## config.mk

```make
export PLATFORM = asap7
export DESIGN_NAME = seq_detector_param
export DESIGN_NICKNAME = d
export VERILOG_FILES = /design/src/rtl/seq_detector_param.sv
export SDC_FILE = /design/constraint.sdc
export NUM_CORES = 1
export LEC_CHECK = 0
export BUFFER_PORTS_ARGS = -buffer_cell BUFx2_ASAP7_75t_R
export CAP_MARGIN = 5
export CORE_MARGIN = 1
export CORE_UTILIZATION = 55
export CORNER = TC
export CTS_CLUSTER_SIZE = 40
export DETAILED_ROUTE_END_ITERATION = 8
export GPL_ROUTABILITY_DRIVEN = 0
export PLACE_DENSITY = 0.81
export SETUP_SLACK_MARGIN = 40.0
export SYNTH_ARGS = -nofsm -noshare
export SYNTH_HDL_FRONTEND = slang
export SYNTH_SLANG_ARGS = --single-unit
```

## constraint.sdc

```tcl
# times in ps, capacitances in fF
create_clock -name clk -period 925 [get_ports clk]
set_clock_uncertainty 10 [all_clocks]
set_input_delay 92.5 -clock clk [delete_from_list [all_inputs] [get_ports clk]]
set_output_delay 92.5 -clock clk [all_outputs]
set_load 0.5 [all_outputs]
```

## src/rtl/seq_detector_param.sv

```systemverilog
// Parametrised serial pattern detector: samples x once per divider tick, tracks the
// longest matched prefix of PATTERN and shows progress or match count on a 7-segment display.
module seq_detector_param #(
    parameter int                 PAT_LEN   = 4,
    parameter logic [PAT_LEN-1:0] PATTERN   = 4'b1000,
    parameter bit                 OVERLAP   = 1'b1,
    parameter int                 DIV_COUNT = 20000000,
    parameter int                 CNT_W     = 8
) (
    input  logic             clk,
    input  logic             rst,
    input  logic             x,
    input  logic             disp_sel,
    output logic             tick_led,
    output logic             match,
    output logic             det,
    output logic [3:0]       progress,
    output logic [CNT_W-1:0] match_cnt,
    output logic [6:0]       seg
);

    localparam int               DIV_W    = $clog2(DIV_COUNT);
    localparam logic [DIV_W-1:0] DIV_LAST = DIV_W'(DIV_COUNT - 1);
    localparam logic [3:0]       PLEN     = 4'(PAT_LEN);

    // Bit j of the pattern in arrival order (j = 0 is the first bit expected).
    function automatic logic pat_bit(input int j);
        logic [31:0] t;
        t = 32'(PATTERN) >> (PAT_LEN - 1 - j);
        return t[0];
    endfunction

    // Longest prefix of PATTERN that is a suffix of (first p pattern bits, then b).
    function automatic int next_len(input int p, input logic b);
        int   best;
        int   ti;
        logic ok;
        logic tb;
        best = 0;
        for (int l = 1; l <= p + 1 && l <= PAT_LEN; l++) begin
            ok = 1'b1;
            for (int k = 0; k < l; k++) begin
                ti = p + 1 - l + k;
                tb = (ti == p) ? b : pat_bit(ti);
                if (tb != pat_bit(k)) ok = 1'b0;
            end
            if (ok) best = l;
        end
        return best;
    endfunction

    // Longest proper border of the whole pattern: where overlapping detection resumes.
    function automatic int border_len();
        int   best;
        logic ok;
        best = 0;
        for (int l = 1; l < PAT_LEN; l++) begin
            ok = 1'b1;
            for (int k = 0; k < l; k++)
                if (pat_bit(k) != pat_bit(PAT_LEN - l + k)) ok = 1'b0;
            if (ok) best = l;
        end
        return best;
    endfunction

    localparam logic [3:0] BORDER = 4'(border_len());

    function automatic logic [6:0] hex7(input logic [3:0] n);
        logic [6:0] s;
        case (n)
            4'h0: s = 7'b0000001;
            4'h1: s = 7'b1001111;
            4'h2: s = 7'b0010010;
            4'h3: s = 7'b0000110;
            4'h4: s = 7'b1001100;
            4'h5: s = 7'b0100100;
            4'h6: s = 7'b0100000;
            4'h7: s = 7'b0001111;
            4'h8: s = 7'b0000000;
            4'h9: s = 7'b0000100;
            4'hA: s = 7'b0001000;
            4'hB: s = 7'b1100000;
            4'hC: s = 7'b0110001;
            4'hD: s = 7'b1000010;
            4'hE: s = 7'b0110000;
            default: s = 7'b0111000;
        endcase
        return s;
    endfunction

    logic [DIV_W-1:0] r_div;
    logic [3:0]       r_p;
    logic             r_tick;
    logic             r_match;
    logic             r_det;
    logic [CNT_W-1:0] r_cnt;
    logic [6:0]       r_seg;

    logic [3:0] w_nxt0 [16];
    logic [3:0] w_nxt1 [16];
    logic [3:0] w_cand;
    logic [3:0] w_cnt_nib;
    logic [3:0] w_nib;
    logic       w_sample;
    logic       w_full;

    // Full transition table (KMP fallback folded in) resolved at elaboration.
    for (genvar gp = 0; gp < 16; gp++) begin : g_nxt
        if (gp < PAT_LEN) begin : g_used
            localparam logic [3:0] N0 = 4'(next_len(gp, 1'b0));
            localparam logic [3:0] N1 = 4'(next_len(gp, 1'b1));
            assign w_nxt0[gp] = N0;
            assign w_nxt1[gp] = N1;
        end else begin : g_unused
            assign w_nxt0[gp] = 4'd0;
            assign w_nxt1[gp] = 4'd0;
        end
    end

    if (CNT_W >= 4) begin : g_nib_wide
        assign w_cnt_nib = r_cnt[3:0];
    end else begin : g_nib_narrow
        assign w_cnt_nib = 4'(r_cnt);
    end

    assign w_sample = (r_div == DIV_LAST);
    assign w_cand   = x ? w_nxt1[r_p] : w_nxt0[r_p];
    assign w_full   = (w_cand == PLEN);
    assign w_nib    = disp_sel ? w_cnt_nib : r_p;

    always_ff @(posedge clk) begin
        if (rst) begin
            r_div   <= '0;
            r_p     <= 4'd0;
            r_tick  <= 1'b0;
            r_match <= 1'b0;
            r_det   <= 1'b0;
            r_cnt   <= '0;
            r_seg   <= 7'b0000001;
        end else begin
            r_div   <= w_sample ? '0 : r_div + 1'b1;
            r_match <= 1'b0;
            r_seg   <= hex7(w_nib);
            if (w_sample) begin
                r_tick <= ~r_tick;
                if (w_full) begin
                    r_match <= 1'b1;
                    r_det   <= 1'b1;
                    r_cnt   <= r_cnt + 1'b1;
                    r_p     <= OVERLAP ? BORDER : 4'd0;
                end else begin
                    r_det   <= 1'b0;
                    r_p     <= w_cand;
                end
            end
        end
    end

    assign tick_led  = r_tick;
    assign match     = r_match;
    assign det       = r_det;
    assign progress  = r_p;
    assign match_cnt = r_cnt;
    assign seg       = r_seg;

endmodule

```

## asap7_excerpts/config.mk

```make
# Excerpt of asap7/config.mk
# A value set with ?= is a default, which the design's own settings replace.
export DONT_USE_CELLS          = *x1p*_ASAP7* *xp*_ASAP7*
export DONT_USE_CELLS          += SDF* ICG*
export IO_PLACER_H             ?= M4
export IO_PLACER_V             ?= M5
export PLACE_DENSITY ?= 0.60
export MIN_ROUTING_LAYER       ?= M2
export MIN_CLK_ROUTING_LAYER   ?= M4
export MAX_ROUTING_LAYER       ?= M7
```

## asap7_excerpts/tech.lef

```lef
# Excerpt of asap7/lef/asap7_tech_1x_201209.lef
LAYER M1
  TYPE ROUTING ;
  DIRECTION VERTICAL ;
  PITCH 0.036 ;
  WIDTH 0.018 ;
END M1
LAYER M2
  TYPE ROUTING ;
  DIRECTION HORIZONTAL ;
  WIDTH 0.018 ;
  PITCH 0.045 0.036 ;
END M2
LAYER M3
  TYPE ROUTING ;
  DIRECTION VERTICAL ;
  PITCH 0.036 ;
  WIDTH 0.018 ;
END M3
LAYER M4
  TYPE ROUTING ;
  DIRECTION HORIZONTAL ;
  PITCH 0.048 ;
  WIDTH 0.024 ;
END M4
LAYER M5
  TYPE ROUTING ;
  DIRECTION VERTICAL ;
  PITCH 0.048 ;
  WIDTH 0.024 ;
END M5
LAYER M6
  TYPE ROUTING ;
  DIRECTION HORIZONTAL ;
  PITCH 0.064 ;
  WIDTH 0.032 ;
END M6
LAYER M7
  TYPE ROUTING ;
  DIRECTION VERTICAL ;
  PITCH 0.064 ;
  WIDTH 0.032 ;
  TYPE ROUTING ;
  DIRECTION VERTICAL ;
END M7
# Excerpt of asap7/lef/asap7sc7p5t_28_R_1x_220121a.lef
SITE asap7sc7p5t
  CLASS CORE ;
  SIZE 0.054 BY 0.270 ;
END asap7sc7p5t
```

## asap7_excerpts/setRC.tcl

```tcl
# Excerpt of asap7/setRC.tcl
# kohm/um and fF/um, for estimates until the routed wires are extracted.
set_layer_rc -layer M2 -resistance 4.62311E-02 -capacitance 1.84542E-01
set_layer_rc -layer M3 -resistance 3.63251E-02 -capacitance 1.53955E-01
set_layer_rc -layer M4 -resistance 2.03083E-02 -capacitance 1.89434E-01
set_layer_rc -layer M5 -resistance 1.93005E-02 -capacitance 1.71593E-01
set_layer_rc -layer M6 -resistance 1.18619E-02 -capacitance 1.76146E-01
set_layer_rc -layer M7 -resistance 1.25311E-02 -capacitance 1.47030E-01
set_wire_rc -signal -resistance 3.23151E-02 -capacitance 1.73323E-01
set_wire_rc -clock -resistance 5.13971E-02 -capacitance 1.44549E-01
```

## asap7_excerpts/cells.lib

```liberty
/* Excerpt of the cell library that the flow read, with its values unchanged. It holds, for a
   selection of cell families, the type with the most total area after synthesis of the first run.
   It also covers part of the worst setup path after synthesis of the first run. Delay tables are
   given for some arcs of that path, cut to the rows and columns near its slews and loads. Units and
   nominal conditions, the same in each file, are given once. Other cells, attributes and tables are
   omitted. */
/* asap7/lib/NLDM/asap7sc7p5t_AO_RVT_TT_nldm_211120.lib.gz */
library (asap7sc7p5t_AO_RVT_TT_nldm_211120) {
  delay_model : table_lookup;
  capacitive_load_unit (1,ff);
  leakage_power_unit : "1pW";
  time_unit : "1ps";
  voltage_unit : "1V";
  input_threshold_pct_fall : 50;
  input_threshold_pct_rise : 50;
  nom_temperature : 25;
  nom_voltage : 0.7;
  output_threshold_pct_fall : 50;
  output_threshold_pct_rise : 50;
  slew_lower_threshold_pct_fall : 10;
  slew_lower_threshold_pct_rise : 10;
  slew_upper_threshold_pct_fall : 90;
  slew_upper_threshold_pct_rise : 90;
  operating_conditions (PVT_0P7V_25C) {
    process : 1;
    temperature : 25;
    voltage : 0.7;
  }
  lu_table_template (delay_template_7x7_x1) {
    variable_1 : input_net_transition;
    variable_2 : total_output_net_capacitance;
  }
  cell (AOI21x1_ASAP7_75t_R) {
    area : 0.11664;
    pin (Y) {
      direction : output;
      function : "(!A1 * !B) + (!A2 * !B)";
      timing () {
        related_pin : "A2";
        timing_sense : negative_unate;
        timing_type : combinational;
        cell_rise (delay_template_7x7_x1) {
          index_1 ("10, 20, 40");
          index_2 ("0.36, 0.72");
          values ( \
            "10.205, 11.6247", \
            "12.4691, 14.1163", \
            "15.6743, 17.6764" \
          );
        }
      }
    }
    pin (A1) {
      direction : input;
      capacitance : 1.11252;
      rise_capacitance : 1.09883;
      fall_capacitance : 1.11252;
    }
    pin (A2) {
      direction : input;
      capacitance : 0.963289;
      rise_capacitance : 0.963289;
      fall_capacitance : 0.962465;
    }
    pin (B) {
      direction : input;
      capacitance : 1.13437;
      rise_capacitance : 1.13437;
      fall_capacitance : 1.1324;
    }
  }
}
/* asap7/lib/NLDM/asap7sc7p5t_OA_RVT_TT_nldm_211120.lib.gz */
library (asap7sc7p5t_OA_RVT_TT_nldm_211120) {
  cell (OAI21x1_ASAP7_75t_R) {
    area : 0.11664;
    leakage_power () {
      value : 140.085;
    }
    pin (Y) {
      direction : output;
      function : "(!A1 * !A2) + (!B)";
    }
    pin (A1) {
      direction : input;
      capacitance : 1.1124;
      rise_capacitance : 1.1124;
      fall_capacitance : 1.09705;
    }
    pin (A2) {
      direction : input;
      capacitance : 0.952497;
      rise_capacitance : 0.952497;
      fall_capacitance : 0.952422;
    }
    pin (B) {
      direction : input;
      capacitance : 1.25069;
      rise_capacitance : 1.24855;
      fall_capacitance : 1.25069;
    }
  }
}
/* asap7/lib/NLDM/asap7sc7p5t_SEQ_RVT_TT_nldm_220123.lib */
library (asap7sc7p5t_SEQ_RVT_TT_nldm_220123) {
  cell (DFFHQNx1_ASAP7_75t_R) {
    area : 0.2916;
    leakage_power () {
      value : 229.737;
    }
    pin (QN) {
      direction : output;
      function : "IQN";
    }
    pin (CLK) {
      direction : input;
      capacitance : 0.474736;
      rise_capacitance : 0.474467;
      fall_capacitance : 0.474736;
    }
    pin (D) {
      direction : input;
      capacitance : 0.558822;
      rise_capacitance : 0.558822;
      fall_capacitance : 0.555706;
    }
    ff (IQN,IQNN) {
      clocked_on : "CLK";
      next_state : "!D";
    }
  }
}
/* asap7/lib/NLDM/asap7sc7p5t_SIMPLE_RVT_TT_nldm_211120.lib.gz */
library (asap7sc7p5t_SIMPLE_RVT_TT_nldm_211120) {
  lu_table_template (delay_template_7x7_x1) {
    variable_1 : input_net_transition;
    variable_2 : total_output_net_capacitance;
  }
  cell (AND3x1_ASAP7_75t_R) {
    area : 0.08748;
    leakage_power () {
      value : 100.76;
    }
    pin (Y) {
      direction : output;
      function : "(A * B * C)";
    }
    pin (A) {
      direction : input;
      capacitance : 0.589755;
      rise_capacitance : 0.589102;
      fall_capacitance : 0.589755;
    }
    pin (B) {
      direction : input;
      capacitance : 0.553015;
      rise_capacitance : 0.553015;
      fall_capacitance : 0.541101;
    }
    pin (C) {
      direction : input;
      capacitance : 0.55229;
      rise_capacitance : 0.55229;
      fall_capacitance : 0.539277;
    }
  }
  cell (NAND2x1_ASAP7_75t_R) {
    area : 0.08748;
    leakage_power () {
      value : 91.2355;
    }
    pin (Y) {
      direction : output;
      function : "(!A) + (!B)";
    }
    pin (A) {
      direction : input;
      capacitance : 0.990183;
      rise_capacitance : 0.990183;
      fall_capacitance : 0.953971;
    }
    pin (B) {
      direction : input;
      capacitance : 0.990331;
      rise_capacitance : 0.988843;
      fall_capacitance : 0.990331;
    }
  }
  cell (OR3x1_ASAP7_75t_R) {
    area : 0.08748;
    leakage_power () {
      value : 98.7865;
    }
    pin (Y) {
      direction : output;
      function : "(A) + (B) + (C)";
      timing () {
        related_pin : "C";
        timing_sense : positive_unate;
        timing_type : combinational;
        cell_fall (delay_template_7x7_x1) {
          index_1 ("20, 40");
          index_2 ("0.72, 1.44, 2.88, 5.76, 11.52");
          values ( \
            "31.1625, 34.7543, 40.6799, 50.9759, 70.111", \
            "34.8504, 38.4776, 44.4442, 54.7112, 73.8859" \
          );
        }
      }
    }
    pin (A) {
      direction : input;
      capacitance : 0.591509;
      rise_capacitance : 0.591509;
      fall_capacitance : 0.589412;
    }
    pin (B) {
      direction : input;
      capacitance : 0.553062;
      rise_capacitance : 0.541743;
      fall_capacitance : 0.553062;
    }
    pin (C) {
      direction : input;
      capacitance : 0.553348;
      rise_capacitance : 0.540973;
      fall_capacitance : 0.553348;
    }
  }
  cell (OR4x1_ASAP7_75t_R) {
    area : 0.10206;
    pin (Y) {
      direction : output;
      function : "(A) + (B) + (C) + (D)";
      timing () {
        related_pin : "D";
        timing_sense : positive_unate;
        timing_type : combinational;
        cell_fall (delay_template_7x7_x1) {
          index_1 ("5, 10");
          index_2 ("1.44, 2.88");
          values ( \
            "40.7448, 47.3437", \
            "41.7428, 48.3407" \
          );
        }
      }
    }
    pin (A) {
      direction : input;
      capacitance : 0.596175;
      rise_capacitance : 0.596175;
      fall_capacitance : 0.592498;
    }
    pin (B) {
      direction : input;
      capacitance : 0.551855;
      rise_capacitance : 0.541074;
      fall_capacitance : 0.551855;
    }
    pin (C) {
      direction : input;
      capacitance : 0.547777;
      rise_capacitance : 0.537029;
      fall_capacitance : 0.547777;
    }
    pin (D) {
      direction : input;
      capacitance : 0.567232;
      rise_capacitance : 0.554792;
      fall_capacitance : 0.567232;
    }
  }
  cell (OR5x1_ASAP7_75t_R) {
    area : 0.11664;
    pin (Y) {
      direction : output;
      function : "(A) + (B) + (C) + (D) + (E)";
      timing () {
        related_pin : "E";
        timing_sense : positive_unate;
        timing_type : combinational;
        cell_fall (delay_template_7x7_x1) {
          index_1 ("20, 40");
          index_2 ("1.44, 2.88");
          values ( \
            "52.9409, 60.2208", \
            "56.1852, 63.4548" \
          );
        }
      }
    }
    pin (A) {
      direction : input;
      capacitance : 0.516661;
      rise_capacitance : 0.516661;
      fall_capacitance : 0.515297;
    }
    pin (B) {
      direction : input;
      capacitance : 0.469667;
      rise_capacitance : 0.458156;
      fall_capacitance : 0.469667;
    }
    pin (C) {
      direction : input;
      capacitance : 0.468006;
      rise_capacitance : 0.456165;
      fall_capacitance : 0.468006;
    }
    pin (D) {
      direction : input;
      capacitance : 0.468636;
      rise_capacitance : 0.457041;
      fall_capacitance : 0.468636;
    }
    pin (E) {
      direction : input;
      capacitance : 0.505944;
      rise_capacitance : 0.493509;
      fall_capacitance : 0.505944;
    }
  }
}
```

**Use of the excerpt's cells after synthesis of the first run**

Cells by type:

| cell type | number | area of all instances (µm²) |
|---|---|---|
| DFFHQNx1 | 45 | 13.122 |
| AND3x1 | 25 | 2.187 |
| OR3x1 | 19 | 1.662 |
| NAND2x1 | 17 | 1.487 |
| OAI21x1 | 12 | 1.400 |
| OR4x1 | 13 | 1.327 |
| OR5x1 | 6 | 0.700 |
| AOI21x1 | 5 | 0.583 |
| other types (20) | 124 | 10.979 |
| total | 266 | 33.447 |

**Cell delays on the worst setup path before layout of the first run**

No wires, ideal clock.

- Kind: input port to flip-flop
- Arrival at the input port: 92.5 ps

Arcs:

| cell type | timing arc | transitions | slew at the input (ps) | load (fF) | cell delay (ps) | arrival at the output (ps) |
|---|---|---|---|---|---|---|
| OR4x1 | D -> Y | fall -> fall | 0.0 | 2.11 | 42.8 | 135.3 |
| OR3x1 | C -> Y | fall -> fall | 23.8 | 4.45 | 47.0 | 182.3 |
| OR5x1 | E -> Y | fall -> fall | 36.5 | 1.51 | 55.9 | 238.3 |
| OR3x1 | C -> Y | fall -> fall | 22.2 | 0.96 | 32.8 | 271.0 |
| AOI21x1 | A2 -> Y | fall -> rise | 13.8 | 0.56 | 11.9 | 282.9 |

- Data arrival time: 282.9 ps
- Required time: 893.8 ps
- Path slack: 610.9 ps

==> metrics.txt, run 1 <==
# TYPE chip_impl_metric gauge
chip_impl_info{name="result_of_the_run",value="completed"} 1
chip_impl_metric{name="max_transition_margin",unit="%"} 47.7
chip_impl_metric{name="fmax",unit="MHz"} 2770
chip_impl_metric{name="worstPathRequired",unit="ps"} 970
chip_impl_info{name="critical-path-slowest-cell",value="DFFHQNx1_ASAP7_75t_R"} 1
chip_impl_info{name="main_combinational_cell_family_by_area_after_synthesis",value="simple AND/OR/NAND/NOR gates"} 1
chip_impl_info{name="ys_dominant_reg_cell",value="DFFHQNx1_ASAP7_75t_R"} 1
chip_impl_metric{name="total_leakage_power",unit="nW"} 32.1
chip_impl_metric{name="timing.final.hold_violations",unit=""} 0
chip_impl_metric{name="timing.reg2reg.worst_path_depth",unit=""} 5
chip_impl_metric{name="grt_max_degree",unit=""} 25
chip_impl_info{name="hold_crit_path_type",value="primary input to flop"} 1
chip_impl_metric{name="worst-path-max-fanout",unit=""} 15
chip_impl_metric{name="post_synthesis_cell_count",unit=""} 266
chip_impl_metric{name="core_area",unit="µm²"} 58.4
chip_impl_metric{name="vdd_drop_max",unit="mV"} 0.777
chip_impl_metric{name="path_buf_inv",unit=""} 0
chip_impl_metric{name="cts-htree-levels",unit=""} 2
chip_impl_metric{name="drtIter0Drc",unit=""} 46
chip_impl_metric{name="register_area",unit="µm²"} 13.1
chip_impl_info{name="highest_routing_layer_actually_used",value="M5"} 1
chip_impl_info{name="worst_reg2reg_startpoint",value="r_div[0]"} 1
chip_impl_metric{name="synth_warnings",unit=""} 1
chip_impl_metric{name="grt_usage",unit="%"} 7.03
chip_impl_metric{name="first_pass_grt_wire_length",unit="µm"} 920
chip_impl_metric{name="synthAdderAreaFrac",unit="%"} 0
chip_impl_metric{name="chipWidth",unit="µm"} 9.80
chip_impl_metric{name="wl",unit="µm"} 535
chip_impl_info{name="clock_tree_from_tritoncts",value="built"} 1
chip_impl_metric{name="floorplan.io_pins",unit=""} 26
chip_impl_metric{name="floorplan.die_area",unit="µm²"} 96.0
chip_impl_info{name="timing_worst_setup_path_type",value="flop to flop"} 1
chip_impl_metric{name="synth_simple_gate_area_share",unit="%"} 33.6
chip_impl_metric{name="synth_area_per_inst",unit="µm²"} 0.126
chip_impl_metric{name="ys_async_sr_fraction",unit="%"} 0
chip_impl_info{name="startpoint_type",value="flop"} 1
chip_impl_metric{name="dp_hpwl",unit="µm"} 388
chip_impl_metric{name="area_delta_synth_final",unit="%"} 8.54
chip_impl_metric{name="drt-pass1-iter-count",unit=""} 4
chip_impl_info{name="hp-start",value="rst"} 1
chip_impl_metric{name="synth_xor_area_share",unit="%"} 4.32
chip_impl_metric{name="via_count_of_the_first_global_routing_pass",unit=""} 2127
chip_impl_metric{name="num-fill-cells",unit=""} 306
chip_impl_metric{name="clock_latency",unit="ps"} 55
chip_impl_metric{name="fin_tns_setup",unit="ps"} 0
chip_impl_metric{name="layout_worst_path_cycle_share",unit="%"} 39.0
chip_impl_metric{name="wirelength_m2",unit="µm"} 224
chip_impl_metric{name="detailroute.wirelength.m4",unit="µm"} 43
chip_impl_metric{name="cts_max_path_buffers",unit=""} 2
chip_impl_metric{name="count_of_cells_resized_by_post_cts_repair",unit=""} 0
chip_impl_metric{name="max_cap_violations",unit=""} 0
chip_impl_metric{name="holdPathStages",unit=""} 2
chip_impl_metric{name="post_route_cells_drive_above_1_share",unit="%"} 25.4
chip_impl_metric{name="cts-hold-fix-buffers",unit=""} 0
chip_impl_info{name="cts_root_buffer",value="BUFx2_ASAP7_75t_R"} 1
chip_impl_metric{name="core.rowCount",unit=""} 28
chip_impl_metric{name="numPortBuffers",unit=""} 23
chip_impl_info{name="cp-end-kind",value="flop"} 1
chip_impl_info{name="critPathTopFamily",value="simple AND/OR/NAND/NOR gates"} 1
chip_impl_metric{name="multi_input_area",unit="µm²"} 17.9
chip_impl_metric{name="synth.yosys.seq_area_share",unit="%"} 39.2
chip_impl_metric{name="drt_drc_violations_left",unit=""} 0
chip_impl_metric{name="fin_nets",unit=""} 287
chip_impl_metric{name="synth_cell_types",unit=""} 28
chip_impl_metric{name="routed-via-count",unit=""} 2285
chip_impl_metric{name="synthesis.area",unit="µm²"} 33.4
chip_impl_metric{name="clkSlewWorstSetupHoldPaths",unit="ps"} 41
chip_impl_metric{name="dr_wl_m3",unit="µm"} 253
chip_impl_metric{name="die_y",unit="µm"} 9.80
chip_impl_info{name="critical_path.reg2reg.endpoint",value="r_div[22]"} 1
chip_impl_metric{name="initial_utilization",unit="%"} 57.3
chip_impl_metric{name="min_period",unit="ps"} 361
chip_impl_metric{name="number_of_antenna_diodes",unit=""} 0
chip_impl_info{name="crit_path_cell_trace",value="OR4x2 -> OR2x2 -> OR4x1 -> AND2x2 -> OA211x2"} 1
chip_impl_metric{name="setup_viol_count_final",unit=""} 0
chip_impl_metric{name="avgViaCountPerCell",unit=""} 6.72
chip_impl_metric{name="wire_per_inst",unit="µm"} 1.57
chip_impl_metric{name="numCtsBuffers",unit=""} 5
chip_impl_metric{name="layout.cell_area.non_filler",unit="µm²"} 36.3
chip_impl_metric{name="drt.antenna.violating_nets",unit=""} 0
chip_impl_metric{name="compound_gate_portion_of_the_synthesized_area",unit="%"} 15.6
chip_impl_info{name="hold_path_end",value="seg[1]"} 1
chip_impl_info{name="startpoint",value="r_div[0]"} 1
chip_impl_metric{name="numClockSinks",unit=""} 45
chip_impl_info{name="rsz0062_at_grt",value="false"} 1
chip_impl_metric{name="crit_path_max_incr_delay",unit="ps"} 75
chip_impl_metric{name="placedCellCount",unit=""} 332
chip_impl_metric{name="timing_max_transition_violations_final",unit=""} 0
chip_impl_metric{name="gr-total-overflow",unit=""} 0
chip_impl_metric{name="totalPowerFinal",unit="W"} 0.0000909
chip_impl_metric{name="critical_path_arrival",unit="ps"} 406
chip_impl_metric{name="worstMarginPinSlew",unit="ps"} 167
chip_impl_metric{name="fin_cells",unit=""} 340
chip_impl_metric{name="pwr_density_cell",unit="mW/mm²"} 2500
chip_impl_metric{name="worst-r2r-setup-slack",unit="ps"} 564
chip_impl_metric{name="dpl-instance-area",unit="µm²"} 35.7
chip_impl_metric{name="ys_ff_latch",unit=""} 45
chip_impl_metric{name="number_of_buffers_added_for_setup_after_cts",unit=""} 0
cell type report:
type                       instances  area share, %
clock buffer                       7           1.53
sequential                        45           36.1
timing repair buffer              23           4.62
tie                                2          0.241
inverter                          29           3.49
multi-input combinational        177           49.3
clock inverter                     1          0.201
tap                               56           4.50
where the power goes:
| part | internal (W) | switching, W | total (W) | leakage [nW] |
|---|---|---|---|---|
| combinational | 0.00000238 | 0.00000295 | 0.00000535 | 21.6 |
| sequential | 0.0000578 | 0.000000510 | 0.0000583 | 9.89 |
| clock | 0.00000899 | 0.0000182 | 0.0000272 | 0.622 |
| total | 0.0000691 | 0.0000217 | 0.0000909 | 32.1 |
how the worst max path moves through the flow:
stage                   endpoint  cells after the start  slack (ps)
detailed placement     r_div[22]                      5         572
global route           r_div[22]                      5         553
floorplan           match_cnt[7]                      5         611
global placement       r_div[22]                      5         578
CTS                    r_div[22]                      5         565
finish                 r_div[22]                      5         564
synthesized netlist by cell type, types with 2 or more instances:
cell type,instances,area share [%]
XNOR2x2_ASAP7_75t_R,5,2.4
BUFx3_ASAP7_75t_R,2,0.52
OR5x1_ASAP7_75t_R,6,2.1
AOI21x1_ASAP7_75t_R,5,1.7
INVx1_ASAP7_75t_R,29,3.8
AOI211x1_ASAP7_75t_R,4,2.1
AO21x1_ASAP7_75t_R,14,3.7
NAND2x1_ASAP7_75t_R,17,4.4
AO32x1_ASAP7_75t_R,2,0.70
OR4x1_ASAP7_75t_R,13,4.0
OA21x2_ASAP7_75t_R,2,0.61
AND3x1_ASAP7_75t_R,25,6.5
OAI21x1_ASAP7_75t_R,12,4.2
OA211x2_ASAP7_75t_R,5,1.7
OR2x2_ASAP7_75t_R,11,2.9
AND4x1_ASAP7_75t_R,7,2.1
XOR2x2_ASAP7_75t_R,4,1.9
DFFHQNx1_ASAP7_75t_R,45,39
AND2x2_ASAP7_75t_R,13,3.4
OR3x1_ASAP7_75t_R,19,5.0
BUFx2_ASAP7_75t_R,11,2.4
NOR2x1_ASAP7_75t_R,9,2.4
registers in the layout, indices dropped and copies added, names as in the netlist:
register,count
match,1
seg,7
r_div,25
progress,2
det,1
match_cnt,8
tick_led,1
worst register-to-register path, stage delays in order (launching register included):
cell and delay [ps]:
DFFHQNx1_ASAP7_75t_R 75, OR4x2_ASAP7_75t_R 62, OR2x2_ASAP7_75t_R 36, OR4x1_ASAP7_75t_R 72, AND2x2_ASAP7_75t_R 56, OA211x2_ASAP7_75t_R 50
cell usage in the layout (no fill, tap or decap), types with 2 or more instances in the layout:
master                Yosys  layout
OR3x1_ASAP7_75t_R        19      19
BUFx2_ASAP7_75t_R        11      29
DFFHQNx1_ASAP7_75t_R     45      45
AND4x1_ASAP7_75t_R        7       7
OR4x1_ASAP7_75t_R        13      13
AO32x1_ASAP7_75t_R        2       2
AOI211x1_ASAP7_75t_R      4       4
OR5x1_ASAP7_75t_R         6       6
OA21x2_ASAP7_75t_R        2       2
INVx1_ASAP7_75t_R        29      29
XNOR2x2_ASAP7_75t_R       5       5
TIELOx1_ASAP7_75t_R       1       2
AOI21x1_ASAP7_75t_R       5       5
OR2x2_ASAP7_75t_R        11      11
AO21x1_ASAP7_75t_R       14      14
OA211x2_ASAP7_75t_R       5       5
AND2x2_ASAP7_75t_R       13      13
XOR2x2_ASAP7_75t_R        4       4
NAND2x1_ASAP7_75t_R      17      17
AND3x1_ASAP7_75t_R       25      25
NOR2x1_ASAP7_75t_R        9       9
OAI21x1_ASAP7_75t_R      12      12
per-layer routing:
metal | vias to the layer above | GRT usage [%]
M7 | - | 0
M6 | 0 | 0
M5 | 0 | 1.88
M4 | 17 | 2.09
M3 | 113 | 13.3
M2 | 1203 | 16.9
M1 | 952 | -
cells by family after synthesis:
logic type / count (synthesis)
AO/OA/AOI/OAI: 46
flip-flops: 45
buffers and inverters: 43
XOR/XNOR: 9
AND/OR/NAND/NOR: 122
other: 1
per-stage QoR:
step / setup slack [ps] / utilization, % / hold slack (ps)
detailed placement: 572 / 61.1 / 50.5
CTS: 565 / 62.2 / 44.4
floorplan: 611 / - / 46.8
finish: 564 / 62.2 / 45.7
global placement: 578 / 61.1 / 49.6
global route: 553 / 62.2 / 44.8
No activity file was read; power rests on OpenSTA's default activity.
==> run 2: changes to the inputs <==
--- a/config.mk
+++ b/config.mk
@@ -5,15 +5,16 @@
 export SDC_FILE = /design/constraint.sdc
 export NUM_CORES = 1
 export LEC_CHECK = 0
+export ABC_AREA = 1
 export BUFFER_PORTS_ARGS = -buffer_cell BUFx2_ASAP7_75t_R
 export CAP_MARGIN = 5
 export CORE_MARGIN = 1
-export CORE_UTILIZATION = 55
+export CORE_UTILIZATION = 54
 export CORNER = TC
 export CTS_CLUSTER_SIZE = 40
 export DETAILED_ROUTE_END_ITERATION = 8
 export GPL_ROUTABILITY_DRIVEN = 0
-export PLACE_DENSITY = 0.81
+export PLACE_DENSITY = 0.82
 export SETUP_SLACK_MARGIN = 40.0
 export SYNTH_ARGS = -nofsm -noshare
 export SYNTH_HDL_FRONTEND = slang
==> constraint.sdc (replaced) <==
# times in ps, capacitances in fF
create_clock -name clk -period 320 [get_ports clk]
set_clock_uncertainty 10 [all_clocks]
set_input_delay 32 -clock clk [delete_from_list [all_inputs] [get_ports clk]]
set_output_delay 32 -clock clk [all_outputs]
set_load 0.5 [all_outputs]
==> run 2 against run 1 <==
Against the previous run:
- wire length is 22% higher
- critical endpoint is now r_div[19]
- power rose to 2.8 times the previous value
- synthesized cell count is 23% higher
- sequential cell count did not move
- non-clock buffer count increased by 28
- largest cell class unchanged
- highest routed layer unchanged
- first-iteration DRC count rose by 48%
- final area increased by 25%
- utilization is 2.0 points higher
==> metrics.txt, run 2 <==
# TYPE chip_impl_metric gauge
chip_impl_metric{name="worst-path-max-fanout",unit=""} 5
chip_impl_metric{name="core_area",unit="µm²"} 70.5
chip_impl_metric{name="vdd_drop_max",unit="mV"} 1.74
chip_impl_metric{name="drtIter0Drc",unit=""} 68
chip_impl_metric{name="drt.antenna.violating_nets",unit=""} 0
chip_impl_metric{name="cts_max_path_buffers",unit=""} 2
chip_impl_metric{name="clkPwrFrac",unit="%"} 29.6
chip_impl_metric{name="core.rowCount",unit=""} 31
chip_impl_metric{name="synth_area_per_inst",unit="µm²"} 0.120
chip_impl_info{name="synth_largest_area_cell",value="DFFHQNx1_ASAP7_75t_R"} 1
chip_impl_info{name="yosys-top-cells-area",value="DFFHQNx1_ASAP7_75t_R (34%), NAND2x1_ASAP7_75t_R (13%), NOR2x1_ASAP7_75t_R (9.9%)"} 1
chip_impl_info{name="startpoint_type",value="flop"} 1
chip_impl_info{name="timing_worst_setup_path_type",value="flop to flop"} 1
chip_impl_metric{name="crit_path_max_incr_delay",unit="ps"} 80
chip_impl_metric{name="fin_nets",unit=""} 382
chip_impl_metric{name="via_count_of_the_first_global_routing_pass",unit=""} 2457
chip_impl_metric{name="drt-pass1-iter-count",unit=""} 4
chip_impl_metric{name="path_buf_inv",unit=""} 2
chip_impl_metric{name="worstMarginPinSlew",unit="ps"} 104
chip_impl_metric{name="placedCellCount",unit=""} 411
chip_impl_metric{name="clock_latency",unit="ps"} 55
chip_impl_metric{name="numPortBuffers",unit=""} 23
chip_impl_metric{name="dr_wl_m3",unit="µm"} 320
chip_impl_metric{name="wire_per_inst",unit="µm"} 1.48
chip_impl_metric{name="power_switching_share",unit="%"} 22.9
chip_impl_metric{name="layout.cell_area.non_filler",unit="µm²"} 45.2
chip_impl_metric{name="floorplan.io_pins",unit=""} 26
chip_impl_metric{name="grt_max_degree",unit=""} 17
chip_impl_metric{name="drt_drc_violations_left",unit=""} 0
chip_impl_metric{name="dpl-instance-area",unit="µm²"} 42.5
chip_impl_metric{name="synth_cell_types",unit=""} 26
chip_impl_info{name="layout.cells.most_common_list",value="NAND2x1_ASAP7_75t_R (55), INVx1_ASAP7_75t_R (51), NOR2x1_ASAP7_75t_R (44), DFFHQNx1_ASAP7_75t_R (44), BUFx2_ASAP7_75t_R (29)"} 1
chip_impl_metric{name="timing_max_transition_violations_final",unit=""} 0
chip_impl_metric{name="chipWidth",unit="µm"} 10.5
chip_impl_metric{name="fin_tns_setup",unit="ps"} 0
chip_impl_metric{name="post_synthesis_cell_count",unit=""} 326
chip_impl_metric{name="post-route-util",unit="%"} 64.1
chip_impl_metric{name="clkSlewWorstSetupHoldPaths",unit="ps"} 39
chip_impl_metric{name="worstPathRequired",unit="ps"} 350
chip_impl_info{name="cp-end-kind",value="flop"} 1
chip_impl_metric{name="synth_warnings",unit=""} 1
chip_impl_info{name="rsz0062_at_grt",value="true"} 1
chip_impl_metric{name="dp_worst_setup_slack",unit="ps"} 22.9
chip_impl_metric{name="wirelength_m2",unit="µm"} 268
chip_impl_metric{name="max_transition_margin",unit="%"} 67.5
chip_impl_metric{name="largest_reg_flops",unit=""} 25
chip_impl_info{name="result_of_the_run",value="completed"} 1
chip_impl_metric{name="numClockSinks",unit=""} 45
chip_impl_info{name="netlist_top_cells_count",value="NAND2x1_ASAP7_75t_R (56), INVx1_ASAP7_75t_R (52), DFFHQNx1_ASAP7_75t_R (45)"} 1
chip_impl_info{name="crit_path_cell_trace",value="NOR2x1 -> NAND2x1 -> INVx1 -> NAND2x1 -> INVx1 -> NAND2x1 -> NOR2x1 -> NOR3x1"} 1
chip_impl_info{name="critical_path.most_common_cell",value="NAND2x1_ASAP7_75t_R"} 1
chip_impl_info{name="clock_tree_from_tritoncts",value="built"} 1
chip_impl_metric{name="detailroute.wirelength.m4",unit="µm"} 47
chip_impl_metric{name="initial_utilization",unit="%"} 55.4
chip_impl_metric{name="setup_viol_count_final",unit=""} 0
chip_impl_metric{name="grt_usage",unit="%"} 7.29
chip_impl_info{name="largest-register",value="r_div"} 1
chip_impl_metric{name="number_of_antenna_diodes",unit=""} 0
chip_impl_metric{name="cts-htree-levels",unit=""} 2
chip_impl_info{name="mostFrequentLayoutCell",value="NAND2x1_ASAP7_75t_R"} 1
chip_impl_metric{name="net-switching-power",unit="W"} 0.0000577
chip_impl_metric{name="intPower",unit="W"} 0.000195
chip_impl_metric{name="num-fill-cells",unit=""} 370
chip_impl_metric{name="p_comb_share",unit="%"} 4.4
chip_impl_metric{name="share_seq_of_total_power",unit="%"} 66.0
chip_impl_metric{name="fin_ws",unit="ps"} 41.9
chip_impl_metric{name="total_leakage_power",unit="nW"} 44.1
chip_impl_metric{name="synth_top_area_share",unit="%"} 33.6
chip_impl_info{name="critPathTopFamily",value="simple AND/OR/NAND/NOR gates"} 1
chip_impl_metric{name="routed-via-count",unit=""} 2718
chip_impl_metric{name="numCtsBuffers",unit=""} 5
chip_impl_metric{name="floorplan.die_area",unit="µm²"} 110
chip_impl_metric{name="critical_path_arrival",unit="ps"} 308
chip_impl_info{name="hold_crit_path_type",value="primary input to flop"} 1
chip_impl_info{name="cts_root_buffer",value="BUFx2_ASAP7_75t_R"} 1
chip_impl_metric{name="timing.final.hold_violations",unit=""} 0
chip_impl_info{name="cell_with_the_most_instances_after_synthesis",value="NAND2x1_ASAP7_75t_R"} 1
chip_impl_metric{name="post_route_cells_drive_above_1_share",unit="%"} 28.8
chip_impl_metric{name="layout_worst_path_cycle_share",unit="%"} 86.9
chip_impl_metric{name="min_period",unit="ps"} 278
chip_impl_metric{name="pwr_density_cell",unit="mW/mm²"} 5580
chip_impl_metric{name="gr-total-overflow",unit=""} 0
chip_impl_metric{name="fmax",unit="MHz"} 3600
chip_impl_metric{name="first_pass_grt_wire_length",unit="µm"} 1060
chip_impl_metric{name="ys_ff_latch",unit=""} 45
chip_impl_metric{name="max_cap_violations",unit=""} 0
chip_impl_metric{name="fin_cells",unit=""} 440
chip_impl_metric{name="wl",unit="µm"} 652
chip_impl_metric{name="synthesis.area",unit="µm²"} 39.0
chip_impl_metric{name="area_delta_synth_final",unit="%"} 15.8
chip_impl_metric{name="ys_async_sr_fraction",unit="%"} 0
chip_impl_info{name="critical-path-slowest-cell",value="DFFHQNx1_ASAP7_75t_R"} 1
chip_impl_metric{name="dp_hpwl",unit="µm"} 487
chip_impl_metric{name="synth.yosys.seq_area_share",unit="%"} 33.6
chip_impl_metric{name="die_y",unit="µm"} 10.5
chip_impl_metric{name="cts-hold-fix-buffers",unit=""} 0
chip_impl_info{name="ys_dominant_reg_cell",value="DFFHQNx1_ASAP7_75t_R"} 1
chip_impl_metric{name="avgViaCountPerCell",unit=""} 6.18
[run 2: cell types whose count changed in the layout (fill, tap and decap cells not counted), sizes merged, moves of 6 or more]
cell | before | now
AOI21 | 5 | 16
OR3 | 19 | 6
OR2 | 11 | 0
NAND2 | 17 | 58
OR5 | 6 | 0
BUF | 30 | 58
NOR2 | 9 | 48
INV | 30 | 53
OR4 | 14 | 3
OA21 | 2 | 10
[run 2: final cells by class]
class | count | area, µm² | share of cell area [%]
Multi-Input combinational cell | 220 | 23.0 | 50.9
Sequential cell | 45 | 13.1 | 29.0
Timing Repair Buffer | 51 | 4.27 | 9.45
Inverter | 53 | 2.35 | 5.19
Tap cell | 62 | 1.81 | 4.00
Clock buffer | 7 | 0.554 | 1.23
Tie cell | 2 | 0.0875 | 0.193
[run 2: cell families after synthesis]
group,count (synthesis),synth area share (%)
AOI/OAI and AO/OA,49,13.5
and+or+nand+nor,161,41.2
other,1,0.112
buffers and inverters,60,7.47
DFF,45,33.6
xor gates and xnor gates,10,4.11
[run 2: per-stage QoR]
| step | total power [W] | hold WS, ps |
|---|---|---|
| 2_1_floorplan | 0.000183 | 48.3 |
| 3_3_place_gp | 0.000183 | 55.5 |
| 3_5_place_dp | 0.000183 | 56.0 |
| 4_1_cts | 0.000253 | 2.30 |
| 5_1_grt | 0.000258 | 2.82 |
| 6_report | 0.000253 | 4.17 |
[run 2: power groups by stage]
stage | clock (W) | sequential, W | combinational, W
2_1_floorplan | 0 | 0.000174 | 0.00000808
3_3_place_gp | 0 | 0.000175 | 0.00000865
3_5_place_dp | 0 | 0.000175 | 0.00000874
4_1_cts | 0.0000767 | 0.000167 | 0.00000946
5_1_grt | 0.0000799 | 0.000167 | 0.0000116
6_report | 0.0000748 | 0.000167 | 0.0000111
[run 2: final timing paths]
path                            slack, ps  startpoint  cells after the start   endpoint
worst min register to register         55   r_div[24]                      2  r_div[24]
worst min-delay path                    4         rst                      2     seg[1]
worst max-delay path                   42    r_div[9]                      8  r_div[19]
worst max register to register         42    r_div[9]                      8  r_div[19]
[run 2: layer usage]
metal	GRT usage (%)	up-vias	part of all wire, %
M7	0	-	0
M1	-	1121	-
M2	16.2	1466	41
M4	2.57	21	7.2
M3	14.6	110	49
M5	2.10	0	2.5
M6	0	0	0
[run 2: what timing repair did]
item,CTS,global route
pin swaps,0,6
gates resized for setup,3,3
endpoints found under the setup margin,27,33
setup buffers,6,16
gates cloned,0,0
==> run 3: changes to the inputs <==
==> constraint.sdc (replaced) <==
# times in ps, capacitances in fF
create_clock -name clk -period 245 [get_ports clk]
set_clock_uncertainty 10 [all_clocks]
set_input_delay 24.5 -clock clk [delete_from_list [all_inputs] [get_ports clk]]
set_output_delay 24.5 -clock clk [all_outputs]
set_load 2 [all_outputs]
==> run 3 against run 2 <==
Against the previous run:
- the flow now finishes with violations (negative setup slack)
- worst hold slack improved by 7.9 ps
- die area unchanged
- sequential cell count unchanged
- utilization rose by 9.6 points
- power is 49% higher
- non-clock buffer count is 58 higher
- critical endpoint is now r_div[11]
- fmax up 5.9%
- global-route usage grew 1.8 points
- sequential power up 30%
- cell count grew 13%
- final area up 15%
==> metrics.txt, run 3 (synthesis results as in run 2) <==
# TYPE chip_impl_metric gauge
chip_impl_metric{name="num-fill-cells",unit=""} 293
chip_impl_metric{name="fin_cells",unit=""} 498
chip_impl_metric{name="number_of_antenna_diodes",unit=""} 0
chip_impl_metric{name="initial_utilization",unit="%"} 55.4
chip_impl_metric{name="gr-total-overflow",unit=""} 0
chip_impl_info{name="mostFrequentLayoutCell",value="BUFx3_ASAP7_75t_R"} 1
chip_impl_metric{name="largest_reg_flops",unit=""} 25
chip_impl_info{name="largest-register",value="r_div"} 1
chip_impl_info{name="critPathTopFamily",value="simple AND/OR/NAND/NOR gates"} 1
chip_impl_info{name="layout.cells.most_common_list",value="BUFx3_ASAP7_75t_R (77), NAND2x1_ASAP7_75t_R (51), DFFHQNx1_ASAP7_75t_R (44)"} 1
chip_impl_metric{name="routed-via-count",unit=""} 3094
chip_impl_metric{name="worstMarginPinSlew",unit="ps"} 66.6
chip_impl_info{name="cp-end-kind",value="flop"} 1
chip_impl_info{name="timing_worst_setup_path_type",value="flop to flop"} 1
chip_impl_metric{name="placedCellCount",unit=""} 462
chip_impl_metric{name="layout.cell_area.non_filler",unit="µm²"} 52.0
chip_impl_metric{name="drt_drc_violations_left",unit=""} 0
chip_impl_metric{name="detailroute.wirelength.m4",unit="µm"} 70
chip_impl_metric{name="cts_max_path_buffers",unit=""} 2
chip_impl_metric{name="fin_nets",unit=""} 440
chip_impl_metric{name="avgViaCountPerCell",unit=""} 6.21
chip_impl_metric{name="drt.antenna.violating_nets",unit=""} 0
chip_impl_metric{name="vdd_drop_max",unit="mV"} 2.99
chip_impl_metric{name="power_switching_share",unit="%"} 22.5
chip_impl_metric{name="dr_wl_m3",unit="µm"} 457
chip_impl_info{name="hp-start",value="rst"} 1
chip_impl_metric{name="via_count_of_the_first_global_routing_pass",unit=""} 2917
chip_impl_metric{name="max_transition_margin",unit="%"} 79.2
chip_impl_metric{name="pwr_density_cell",unit="mW/mm²"} 7220
chip_impl_info{name="startpoint_type",value="flop"} 1
chip_impl_metric{name="max_cap_violations",unit=""} 0
chip_impl_info{name="worst_reg2reg_startpoint",value="r_div[22]"} 1
chip_impl_metric{name="drtIter0Drc",unit=""} 16
chip_impl_info{name="rsz0062_at_grt",value="true"} 1
chip_impl_metric{name="timing.final.hold_violations",unit=""} 0
chip_impl_metric{name="p_comb_share",unit="%"} 4.2
chip_impl_metric{name="clkPwrFrac",unit="%"} 37.9
chip_impl_metric{name="die_y",unit="µm"} 10.5
chip_impl_metric{name="first_pass_grt_wire_length",unit="µm"} 1300
chip_impl_metric{name="area_delta_synth_final",unit="%"} 33.2
chip_impl_metric{name="critical_path_arrival",unit="ps"} 297
chip_impl_metric{name="numCtsBuffers",unit=""} 5
chip_impl_info{name="highest_routing_layer_actually_used",value="M5"} 1
chip_impl_info{name="failed_checks",value="negative setup slack"} 1
chip_impl_metric{name="total_leakage_power",unit="nW"} 60.6
chip_impl_metric{name="intPower",unit="W"} 0.000291
chip_impl_metric{name="wirelength_m2",unit="µm"} 311
chip_impl_metric{name="net-switching-power",unit="W"} 0.0000844
chip_impl_metric{name="grt_max_degree",unit=""} 14
chip_impl_metric{name="layout_worst_path_cycle_share",unit="%"} 107
chip_impl_metric{name="core.rowCount",unit=""} 31
chip_impl_metric{name="floorplan.io_pins",unit=""} 26
chip_impl_metric{name="wl",unit="µm"} 853
chip_impl_info{name="crit_path_cell_trace",value="NAND2x1 -> NOR2x1 -> NAND3x1 -> NOR2x2 -> NOR2x2 -> BUFx6f -> AND3x4"} 1
chip_impl_info{name="critical_path.most_common_cell",value="NOR2x2_ASAP7_75t_R"} 1
chip_impl_metric{name="setup_viol_count_final",unit=""} 38
chip_impl_metric{name="share_seq_of_total_power",unit="%"} 57.9
chip_impl_info{name="critical-path-slowest-cell",value="DFFHQNx1_ASAP7_75t_R"} 1
chip_impl_metric{name="dp_hpwl",unit="µm"} 569
chip_impl_metric{name="dp_worst_setup_slack",unit="ps"} -14.0
chip_impl_info{name="hold_crit_path_type",value="primary input to flop"} 1
chip_impl_metric{name="min_period",unit="ps"} 263
chip_impl_info{name="result_of_the_run",value="finished, violations left"} 1
chip_impl_metric{name="cts-htree-levels",unit=""} 2
chip_impl_metric{name="clkSlewWorstSetupHoldPaths",unit="ps"} 44
chip_impl_metric{name="grt_usage",unit="%"} 9.09
chip_impl_metric{name="post-route-util",unit="%"} 73.8
chip_impl_info{name="startpoint",value="r_div[22]"} 1
chip_impl_info{name="cts_root_buffer",value="BUFx2_ASAP7_75t_R"} 1
chip_impl_metric{name="dpl-instance-area",unit="µm²"} 47.2
chip_impl_metric{name="worstPathRequired",unit="ps"} 279
chip_impl_metric{name="post_route_cells_drive_above_1_share",unit="%"} 42.9
chip_impl_metric{name="hold_ws",unit="ps"} 12.1
chip_impl_metric{name="numPortBuffers",unit=""} 23
chip_impl_metric{name="core_area",unit="µm²"} 70.5
chip_impl_metric{name="worst-path-max-fanout",unit=""} 11
chip_impl_metric{name="wire_per_inst",unit="µm"} 1.71
chip_impl_metric{name="floorplan.die_area",unit="µm²"} 110
chip_impl_metric{name="chipWidth",unit="µm"} 10.5
chip_impl_metric{name="crit_path_max_incr_delay",unit="ps"} 64
chip_impl_metric{name="numClockSinks",unit=""} 45
chip_impl_metric{name="drt-pass1-iter-count",unit=""} 2
chip_impl_metric{name="timing_max_transition_violations_final",unit=""} 0
chip_impl_metric{name="fmax",unit="MHz"} 3810
chip_impl_info{name="clock_tree_from_tritoncts",value="built"} 1
chip_impl_metric{name="fin_ws",unit="ps"} -17.8
chip_impl_metric{name="path_buf_inv",unit=""} 1
chip_impl_metric{name="worst-r2r-setup-slack",unit="ps"} -18
chip_impl_metric{name="clock_latency",unit="ps"} 57
[run 3: area by class of cell]
class	count	area, µm²	area share [%]
clock buffers	7	0.919	1.77
inverters	53	2.61	5.02
multi-input cells	220	23.4	45.1
flip-flops and latches	45	13.1	25.3
well taps	62	1.81	3.48
tie cells	2	0.0875	0.168
repair buffers	109	10.0	19.3
[run 3: stage by stage]
stage / setup TNS [ps] / total power, W
6_report: -447 / 0.000375
5_1_grt: -721 / 0.000381
4_1_cts: -324 / 0.000375
3_5_place_dp: -340 / 0.000242
3_3_place_gp: -180 / 0.000242
2_1_floorplan: -1478 / 0.000239
[run 3: power groups by stage]
stage,clock [W],combinational (W),sequential (W)
2_1_floorplan,0,0.0000108,0.000228
3_3_place_gp,0,0.0000146,0.000227
3_5_place_dp,0,0.0000147,0.000227
4_1_cts,0.000142,0.0000157,0.000217
5_1_grt,0.000147,0.0000165,0.000217
6_report,0.000142,0.0000159,0.000217
[run 3: final timing paths]
path                             endpoint  depth (start not counted)
worst max-delay path            r_div[11]                          7
worst min-delay path               seg[1]                          4
worst max register to register  r_div[11]                          7
worst min register to register   tick_led                          2
[run 3: tightest hold or removal path, stage by stage]
cell                 delay [ps]
BUFx2_ASAP7_75t_R            13
BUFx2_ASAP7_75t_R            23
BUFx2_ASAP7_75t_R            27
AOI21x1_ASAP7_75t_R          10
[run 3: routing by layer]
metal  GRT usage (%)  vias to the layer above
M3              19.6                      173
M5              1.95                        0
M6                 0                        0
M7                 0                        -
M1                 -                     1237
M2              19.7                     1663
M4              2.46                       21
[run 3: what timing repair did]
item | CTS | global route
setup buffers | 15 | 11
hold buffers | 3 | 0
setup endpoints to repair | 54 | 55
endpoints found under the hold margin | 3 | 0
pin swaps | 20 | 8
gates resized for setup | 36 | 8
gates cloned | 0 | 0
